### config.mk
export PLATFORM = ihp-sg13g2
export DESIGN_NAME = muldiv_seq
export DESIGN_NICKNAME = d
export VERILOG_FILES = /design/src/rtl/muldiv_pkg.sv /design/src/rtl/muldiv_signfix.sv /design/src/rtl/muldiv_seq.sv
export SDC_FILE = /design/constraint.sdc
export NUM_CORES = 1
export LEC_CHECK = 0
export BUFFER_PORTS_ARGS = -buffer_cell sg13g2_buf_2
export CAP_MARGIN = 20
export CORE_MARGIN = 18
export CORE_UTILIZATION = 45
export DETAILED_ROUTE_END_ITERATION = 6
export MAX_ROUTING_LAYER = Metal4
export PLACE_DENSITY = 0.61
export SLEW_MARGIN = 40
export SYNTH_ARGS = -nofsm -noshare
export SYNTH_HDL_FRONTEND = slang
export SYNTH_SLANG_ARGS = --single-unit
export TNS_END_PERCENT = 20
### constraint.sdc
create_clock -name clk -period 5.3 [get_ports clk]
set_clock_uncertainty 0.05 [all_clocks]
set_input_delay 1.06 -clock clk [delete_from_list [all_inputs] [get_ports clk]]
set_output_delay 1.06 -clock clk [all_outputs]
set_load 0.05 [all_outputs]
### src/rtl/muldiv_pkg.sv
// Shared types and constants for the multiply/divide sequencer.
package muldiv_pkg;

  localparam int unsigned MD_WIDTH = 32;

  typedef enum logic [1:0] {
    OP_MULT  = 2'b00,
    OP_MULTU = 2'b01,
    OP_DIV   = 2'b10,
    OP_DIVU  = 2'b11
  } op_e;

  typedef enum logic [1:0] {
    ST_IDLE = 2'b00,
    ST_CALC = 2'b01,
    ST_FIX  = 2'b10,
    ST_DONE = 2'b11
  } state_e;

endpackage

### src/rtl/muldiv_signfix.sv
// Conditional two's-complement negate of a HI/LO pair, either as one
// 2*WIDTH value (pair_i=1, product) or as two independent WIDTH values.
module muldiv_signfix
  import muldiv_pkg::*;
#(
  parameter int unsigned WIDTH = MD_WIDTH
) (
  input  logic             pair_i,
  input  logic             neg_hi_i,
  input  logic             neg_lo_i,
  input  logic [WIDTH-1:0] hi_i,
  input  logic [WIDTH-1:0] lo_i,
  output logic [WIDTH-1:0] hi_o,
  output logic [WIDTH-1:0] lo_o
);

  logic [2*WIDTH-1:0] pair_neg;
  logic [WIDTH-1:0]   hi_neg;
  logic [WIDTH-1:0]   lo_neg;

  always_comb begin
    pair_neg = '0 - {hi_i, lo_i};
    hi_neg   = '0 - hi_i;
    lo_neg   = '0 - lo_i;
    hi_o     = hi_i;
    lo_o     = lo_i;
    if (pair_i) begin
      if (neg_hi_i) begin
        {hi_o, lo_o} = pair_neg;
      end
    end else begin
      if (neg_hi_i) hi_o = hi_neg;
      if (neg_lo_i) lo_o = lo_neg;
    end
  end

endmodule

### src/rtl/muldiv_seq.sv
// Multi-cycle MULT/MULTU/DIV/DIVU sequencer owning the HI/LO write strobes.
// Define MULDIV_SIGNED_EN to make MULT/DIV signed; otherwise every op is unsigned.
module muldiv_seq
  import muldiv_pkg::*;
#(
  parameter  int unsigned WIDTH = MD_WIDTH,
  localparam int unsigned CNT_W = $clog2(WIDTH)
) (
  input  logic             clk,
  input  logic             rst,
  input  logic             start,
  input  logic [1:0]       op,
  input  logic [WIDTH-1:0] rs_val,
  input  logic [WIDTH-1:0] rt_val,
  output logic             busy,
  output logic             done,
  output logic             hi_we,
  output logic             lo_we,
  output logic [WIDTH-1:0] hi_out,
  output logic [WIDTH-1:0] lo_out,
  output logic             div_zero
);

  state_e           state_q, state_d;
  logic [CNT_W-1:0] cnt_q, cnt_d;
  logic [WIDTH-1:0] hi_q, hi_d, lo_q, lo_d, b_q, b_d;
  logic             is_div_q, is_div_d, neg_hi_q, neg_hi_d, neg_lo_q, neg_lo_d;
  logic [WIDTH-1:0] hi_out_q, hi_out_d, lo_out_q, lo_out_d;
  logic             div_zero_q, div_zero_d;
  logic             busy_q, busy_d, done_q, done_d;

  logic             signed_op, sgn_a, sgn_b, op_is_div, div0;
  logic             sf_pair, sf_neg_hi, sf_neg_lo;
  logic [WIDTH-1:0] sf_hi, sf_lo, sf_hi_o, sf_lo_o;
  logic [WIDTH:0]   mul_sum, div_sh, div_diff;

  assign op_is_div = (op_e'(op) == OP_DIV) || (op_e'(op) == OP_DIVU);
`ifdef MULDIV_SIGNED_EN
  assign signed_op = ~op[0];
`else
  assign signed_op = 1'b0;
`endif
  assign sgn_a = signed_op & rs_val[WIDTH-1];
  assign sgn_b = signed_op & rt_val[WIDTH-1];
  assign div0  = op_is_div && (rt_val == '0);

  // One negator serves both ends: operand magnitudes while idle, result signs in FIX.
  always_comb begin
    if (state_q == ST_FIX) begin
      sf_pair   = ~is_div_q;
      sf_neg_hi = neg_hi_q;
      sf_neg_lo = neg_lo_q;
      sf_hi     = hi_q;
      sf_lo     = lo_q;
    end else begin
      sf_pair   = 1'b0;
      sf_neg_hi = sgn_a;
      sf_neg_lo = sgn_b;
      sf_hi     = rs_val;
      sf_lo     = rt_val;
    end
  end

  muldiv_signfix #(.WIDTH(WIDTH)) u_signfix (
    .pair_i   (sf_pair),
    .neg_hi_i (sf_neg_hi),
    .neg_lo_i (sf_neg_lo),
    .hi_i     (sf_hi),
    .lo_i     (sf_lo),
    .hi_o     (sf_hi_o),
    .lo_o     (sf_lo_o)
  );

  assign mul_sum  = {1'b0, hi_q} + (lo_q[0] ? {1'b0, b_q} : '0);
  assign div_sh   = {hi_q, lo_q[WIDTH-1]};
  assign div_diff = div_sh - {1'b0, b_q};

  always_ff @(posedge clk or posedge rst) begin
    if (rst) begin
      state_q <= ST_IDLE;
      busy_q  <= 1'b0;
      done_q  <= 1'b0;
    end else begin
      state_q <= state_d;
      busy_q  <= busy_d;
      done_q  <= done_d;
    end
  end

  always_comb begin
    state_d = state_q;
    unique case (state_q)
      ST_IDLE: if (start) state_d = div0 ? ST_DONE : ST_CALC;
      ST_CALC: if (cnt_q == CNT_W'(WIDTH - 1)) state_d = ST_FIX;
      ST_FIX:  state_d = ST_DONE;
      ST_DONE: state_d = ST_IDLE;
      default: state_d = ST_IDLE;
    endcase
  end

  always_comb begin
    busy_d = (state_d == ST_CALC) || (state_d == ST_FIX);
    done_d = (state_d == ST_DONE);
  end

  always_comb begin
    cnt_d      = cnt_q;
    hi_d       = hi_q;
    lo_d       = lo_q;
    b_d        = b_q;
    is_div_d   = is_div_q;
    neg_hi_d   = neg_hi_q;
    neg_lo_d   = neg_lo_q;
    hi_out_d   = hi_out_q;
    lo_out_d   = lo_out_q;
    div_zero_d = div_zero_q;
    unique case (state_q)
      ST_IDLE: begin
        if (start) begin
          cnt_d      = '0;
          hi_d       = '0;
          lo_d       = op_is_div ? sf_hi_o : sf_lo_o;
          b_d        = op_is_div ? sf_lo_o : sf_hi_o;
          is_div_d   = op_is_div;
          neg_hi_d   = op_is_div ? sgn_a : (sgn_a ^ sgn_b);
          neg_lo_d   = sgn_a ^ sgn_b;
          div_zero_d = div0;
          if (div0) begin
            hi_out_d = rs_val;
            lo_out_d = '1;
          end
        end
      end
      ST_CALC: begin
        cnt_d = cnt_q + CNT_W'(1);
        if (is_div_q) begin
          hi_d = div_diff[WIDTH] ? div_sh[WIDTH-1:0] : div_diff[WIDTH-1:0];
          lo_d = {lo_q[WIDTH-2:0], ~div_diff[WIDTH]};
        end else begin
          hi_d = mul_sum[WIDTH:1];
          lo_d = {mul_sum[0], lo_q[WIDTH-1:1]};
        end
      end
      ST_FIX: begin
        hi_out_d = sf_hi_o;
        lo_out_d = sf_lo_o;
      end
      default: ;
    endcase
  end

  always_ff @(posedge clk or posedge rst) begin
    if (rst) begin
      cnt_q      <= '0;
      hi_q       <= '0;
      lo_q       <= '0;
      b_q        <= '0;
      is_div_q   <= 1'b0;
      neg_hi_q   <= 1'b0;
      neg_lo_q   <= 1'b0;
      hi_out_q   <= '0;
      lo_out_q   <= '0;
      div_zero_q <= 1'b0;
    end else begin
      cnt_q      <= cnt_d;
      hi_q       <= hi_d;
      lo_q       <= lo_d;
      b_q        <= b_d;
      is_div_q   <= is_div_d;
      neg_hi_q   <= neg_hi_d;
      neg_lo_q   <= neg_lo_d;
      hi_out_q   <= hi_out_d;
      lo_out_q   <= lo_out_d;
      div_zero_q <= div_zero_d;
    end
  end

  assign busy     = busy_q;
  assign done     = done_q;
  assign hi_we    = done_q;
  assign lo_we    = done_q;
  assign hi_out   = hi_out_q;
  assign lo_out   = lo_out_q;
  assign div_zero = div_zero_q;

endmodule

==> results.md, run 1 <==
- Status: complete, but fails checks
- Failing checks: fanout limit
- DP HPWL: about 51000 microns
- Period utilisation layout: 61.0%
- Routed vias/inst: 6.76
- Hold-fix buffers, CTS: 0
- Synthesis-to-layout area growth: 7.45%
- Avg WL per Cell: 31.2 microns
- Pleak: 1.97 uW
- Port bufs: 136
- Antenna diode count: 0
- Global route overflow: 0
- IO Count: around 140
- Gr usage total: 14.7%
- Final worst setup slack: about 2.1 ns
- Register area share after synthesis: 31.8%
- Worst-Skew Late Latency: 0.38 ns
- Post-Syn Area per Cell: 14.1 sq um
- Nature of the critical path startpoint: flop
- # Max-Cap Violations: 0
- Synth unique cells: 37
- Via count: 13700
- Worst slew pin tran: between 0.5 and 0.6 ns
- Synth Net Count: 1936
- Dpl ws: 2.00 ns
- Maximum clock path buffer count: 3
- PwrDens: 317 nW/um^2
- H-tree depth: 5
- Clock Tree Root: buf_8
- Placed cells: 1971
- Die Span Y: approximately 280 microns
- Area share of the largest cell type after synthesis: between 30% and 40%
- RSZ-0062 raised after global routing: false
- DRT Pass-1 Iters: 4
- DR iter-0 viols: 910
- Post-route insts no fill: 2031
- Initial antenna violation count: 0
- Num CTS Buffers: 49
- DRC: 0
- Post_cts resized: 0
- Synth top cells by count: 191 x nand2_1, 188 x o21ai_1, 171 x dfrbpq_1
- Layout cell share with drive strength beyond 1: 10.7%
- Worst VDD drop: 5.65 mV
- Initial Utilization: 45.8%
- TritonCTS Sinks: 171
- Fmax: 309 MHz
- Cell taking the most area after synthesis: dfrbpq_1
- Post-route ant nets: 0
- CTS tree: done
- Top post-synthesis cells by area: dfrbpq_1 32%, mux4_1 9.0%, o21ai_1 6.5%, nand2_1 5.3%, a21oi_1 5.2%
- YS warnings: 1
- Endpoint type of the worst setup path: flop
- Postcts setup bufs: 0
- Routability cong.: slightly below 0.6
- Crit-path cells: nand2b_1 > nand4_1 > nor4_2 > nand4_1 > and3_1 > nor4_1 > nor3_2 > a21oi_2 > nor4_1 > nor4_2 > buf_1 > buf_1 > or3_1 > nand3_1 > a21o_1
- Setup-failing EPs final: 0
- Synthesized cell area: 26300 sq um
- Die area: 77200 sq um
- Final nets: approximately 2100
- Tap Cells: 0
- Crit Path Class: flop to flop
- Vias in the first global route: about 14000
- Die Width: 278 microns
- Highest cell delay on the worst timing path: 0.43 ns
- Hold/Removal Path Class: flop to flop
- Fin. Hold Viols: 0
- Worst EP required: 5.51 ns
- Max Slew Vio Count: 0
- Max-fanout violation count: 1
- Rows: 63
- First-pass GRT wire length: 96200 microns
- Tmin final: 3.24 ns
- Top_reg_cell synth: dfrbpq_1
- Count leader, synth: nand2_1
- CP arrival: 3.44 ns
- Core area: 57500 sq um
- Gate Count Post-Synth: 1867
- Fin util: 49.2%
- Clock-pin slew on the worst setup and hold paths: 0.03 ns
- Slowest CP cell: nor4_2
- Final setup TNS: 0 ns
- Crit-path max FO: 8
- Pin count of the biggest net entering global routing: 17
- Synth Register Bits: 171
- Total Wirelength: ~63000 microns
- Slew margin rel.: 76.4%
[critical path, delay by kind of cell, from the launching register on]
family / cells / cell delay, ns
DFF: 1 / 0.30
and+or+nand+nor: 11 / 2.03
buffers and inverters: 2 / 0.51
AOI/OAI and AO/OA: 2 / 0.24
[routing by layer]
metal	vias to the layer above	routed length [microns]	share of wire [%]	GRT usage (%)
Metal3	366	30000	47	18.0
Metal1	6902	-	-	-
Metal4	0	2480	3.9	0.369
Metal2	6452	30900	49	24.8
Metal5	-	0	0	-
[final cells by class]
cell class / count / area, sq um
sequential: 171 / 8380
clock buffer: 49 / 1500
fill: 3452 / 29200
timing repair buffer: 349 / 2780
multi-input combinational: 1335 / 14900
inverter: 116 / 633
clock inverter: 11 / 59.9
[cell families after synthesis]
family / Yosys count / share of synthesized area (%)
DFF: 171 / 31.8
xor gates and xnor gates: 110 / 6.07
buffers and inverters: 361 / 11.5
AOI/OAI and AO/OA: 470 / 17.6
and+or+nand+nor: 655 / 21.5
muxes: 100 / 11.6
[flip-flops by register name, indices dropped and copies added (netlist names)]
name / flops
b_q: 32
hi_out: 32
hi_q: 32
lo_out: 32
lo_q: 32
cnt_q: 5
state_q: 2
busy: 1
div_zero: 1
done: 1
is_div_q: 1
[placed cells by master (no fill, tap or decap), types with 20 or more instances in the layout]
cell	n
a21o_1	26
a21oi_1	150
a22oi_1	85
buf_1	213
buf_2	136
buf_8	33
dfrbpq_1	171
inv_1	126
mux2_1	38
mux4_1	62
nand2_1	191
nand2b_1	34
nand3_1	80
nand4_1	20
nor2_1	138
nor2b_1	51
nor3_1	28
nor4_1	21
o21ai_1	188
xnor2_1	84
xor2_1	26
[worst paths after layout]
check	from	endpoint	slack (ns)	cells after the start
hold / removal	lo_out[29]$_DFFE_PP0P_	lo_out[29]$_DFFE_PP0P_	0.23	2
min in group asynchronous	rst	lo_out[9]$_DFFE_PP0P_	0.99	2
setup reg to reg	hi_q[10]$_DFFE_PP0P_	hi_q[24]$_DFFE_PP0P_	2.06	15
setup / recovery	hi_q[10]$_DFFE_PP0P_	hi_q[24]$_DFFE_PP0P_	2.06	15
max in group asynchronous	rst	hi_out[13]$_DFFE_PP0P_	3.00	7
hold reg to reg	lo_out[29]$_DFFE_PP0P_	lo_out[29]$_DFFE_PP0P_	0.23	2
[through the flow]
step | power [uW] | hold WS, ns | area, sq um
global placement | 7450 | 0.223 | 26700
CTS | 8910 | 0.235 | 28300
floorplan | 6780 | 0.221 | 26300
global route | 9550 | 0.247 | 28300
finish | 8950 | 0.233 | 28300
detailed placement | 7540 | 0.226 | 26700
[report_power, final]
| group | total, uW | internal, uW | switching, uW |
|---|---|---|---|
| combinational | 4660 | 1780 | 2880 |
| sequential | 2940 | 2520 | 418 |
| clock | 1350 | 902 | 444 |
| total | 8950 | 5210 | 3740 |
Note: power is estimated with default switching activity, not from simulation.
==> run 2, diff against run 1 <==
==> constraint.sdc (replaced) <==
create_clock -name clk -period 3.15 [get_ports clk]
set_clock_uncertainty 0.05 [all_clocks]
set_input_delay 0.63 -clock clk [delete_from_list [all_inputs] [get_ports clk]]
set_output_delay 0.63 -clock clk [all_outputs]
set_load 0.05 [all_outputs]
==> run 2 against run 1 <==
Net effect: wire length rose by 1.3%; combinational power is 70% higher; die area stayed put; final area up 0.37%; register-to-register slack got worse by 1.8 ns; the run still ends with fanout limit unresolved; sequential cell count did not move; critical path depth unchanged; largest cell class unchanged; global-route usage is 0.26 points higher; clock power is 69% higher; non-clock buffer count grew 11; worst setup slack lost 1.8 ns; count of clock-buffer cells in the layout stayed put.
==> results.md, run 2 (synthesis results as in run 1) <==
- Dpl ws: around 0.23 ns
- Routed wl Metal4: a little under 3000 microns
- Antenna diode count: 0
- Synthesis-to-layout area growth: 7.85%
- Tap Cells: 0
- Die area: between 70000 and 80000 sq um
- Fin. Hold Viols: 0
- Period utilisation layout: 92.3%
- DRT Pass-1 Iters: 5
- Delay-heaviest family, CP: simple AND/OR/NAND/NOR gates
- Total Wirelength: about 64000 microns
- Post-route cell area: 28400 sq um
- Hold/Removal Path Class: flop to flop
- Post_cts resized: 0
- Failing checks: fanout limit
- Die Width: about 280 microns
- CP arrival: between 3 and 4 ns
- Max-fanout violation count: 1
- Via count: ~14000
- Worst-Skew Late Latency: ~0.38 ns
- Layout cell share with drive strength beyond 1: 10.9%
- Final nets: 2102
- RR Endpoint: hi_q[8]$_DFFE_PP0P_
- DRC: 0
- Hold path cells: 2
- PnR Total Power: 15200 uW
- Global route overflow: 0
- # Max-Cap Violations: 0
- Post-route ant nets: 0
- Status: complete, but fails checks
- Final worst setup slack: 0.241 ns
- Clock-pin slew on the worst setup and hold paths: 0.03 ns
- Crit-path max FO: 7
- Avg WL per Cell: 31.4 microns
- RSZ-0062 raised after global routing: false
- Crit Path Class: flop to flop
- R2r worst-path depth: 15
- Vias in the first global route: between 10000 and 15000
- Final setup TNS: 0 ns
- Final hold slack: 0.233 ns
- Crit-path cells: nand2b_1 > nand4_1 > nor4_2 > nand4_1 > and3_1 > nor4_1 > nor3_2 > a21oi_2 > nor4_1 > nor4_2 > buf_2 > buf_8 > a21oi_2 > xnor2_1 > o21ai_1
- Endpoint, Worst Hold: lo_out[8]$_DFFE_PP0P_
- Endpoint type of the worst setup path: flop
- Worst slew pin tran: around 0.55 ns
- DR iter-0 viols: between 700 and 800
- Max Slew Vio Count: 0
- Slowest CP cell: nor4_2
- Commonest non-fill, non-tap cell in the layout: buf_1
- Pleak: 1.98 uW
- R2R Path Start: hi_q[10]$_DFFE_PP0P_
- Initial antenna violation count: 0
- Nature of the critical path startpoint: flop
- PwrDens: ~530 nW/um^2
- IO Count: 138
- Commonest cells after routing, fill and taps aside: 219 x buf_1, 191 x nand2_1, 188 x o21ai_1
- Worst VDD drop: 10.4 mV
- Initial Utilization: 45.8%
- Placed Area: 26800 sq um
- Fmax: around 340 MHz
- Hold_sp: lo_out[8]$_DFFE_PP0P_
- Port bufs: 136
- Setup-failing EPs final: 0
- Clock Tree Root: buf_8
- First-pass GRT wire length: 97700 microns
- Core area: 57500 sq um
- Maximum clock path buffer count: 3
- Num CTS Buffers: 49
- Highest cell delay on the worst timing path: 0.34 ns
- TritonCTS Sinks: 171
- Routed length on Metal3: between 30000 and 40000 microns
- Pin count of the biggest net entering global routing: 17
- Routed vias/inst: 6.78
- CP Buf/Inv Count: 2
- DP HPWL: approximately 52000 microns
- H-tree depth: 5
- Routability cong.: 0.628
- CTS tree: done
- Worst EP required: 3.34 ns
- Hold-fix buffers, CTS: 0
- Postcts setup bufs: 0
- Reg2Reg Setup Slack: 0.24 ns
- Rows: 63
- Die Span Y: 278 microns
- Slew margin rel.: 78.0%
- Metal2 wire length: 30900 microns
- Fillcell total: 3396
- Gr usage total: 14.9%
- Tmin final: between 2 and 3 ns
[run 2: worst max-delay path by stage]
stage	slack, ns	depth (start not counted)	end	from
after floorplan	0.78	1	b_q[0]$_DFFE_PP0P_	rst
after global placement	0.30	14	hi_q[24]$_DFFE_PP0P_	hi_q[7]$_DFFE_PP0P_
after detailed placement	0.23	14	hi_q[24]$_DFFE_PP0P_	hi_q[7]$_DFFE_PP0P_
after CTS	0.22	14	hi_q[24]$_DFFE_PP0P_	hi_q[7]$_DFFE_PP0P_
after global routing	0.002	15	hi_q[8]$_DFFE_PP0P_	hi_q[7]$_DFFE_PP0P_
final	0.24	15	hi_q[8]$_DFFE_PP0P_	hi_q[10]$_DFFE_PP0P_
[run 2: stage by stage]
stage / utilization [%] / instances
after global placement: 46.6 / 1982
after CTS: 49.4 / 2042
after global routing: 49.4 / 2042
after detailed placement: 46.6 / 1982
after floorplan: - / 1867
final: 49.4 / 2042
[run 2: worst register-to-register path: stages (launching register included)]
cell	delay, ns
dfrbpq_1	0.28
nand2b_1	0.13
nand4_1	0.24
nor4_2	0.19
nand4_1	0.19
and3_1	0.18
nor4_1	0.24
nor3_2	0.14
a21oi_2	0.10
nor4_1	0.09
nor4_2	0.34
buf_2	0.25
buf_8	0.13
a21oi_2	0.04
xnor2_1	0.10
o21ai_1	0.09
[run 2: report_power, final]
part           switching (uW)  total [uW]  internal, uW
clock network             758        2280          1520
registers                 706        4950          4250
logic                    4890        7940          3060
[run 2: metal layers]
layer   vias up  part of all wire [%]  global-route usage, %
Metal1     6925                     -                      -
Metal3      399                    47                   18.1
Metal2     6521                    48                   25.5
Metal5        -                     0                      -
Metal4        0                   4.6                  0.381
[run 2: layout make-up]
cell class | count | area, sq um | area share [%]
clock buffers | 49 | 1500 | 5.30
clock inverters | 11 | 59.9 | 0.211
inverters | 116 | 635 | 2.24
multi-input cells | 1335 | 14900 | 52.6
flip-flops and latches | 171 | 8380 | 29.5
repair buffers | 360 | 2880 | 10.2
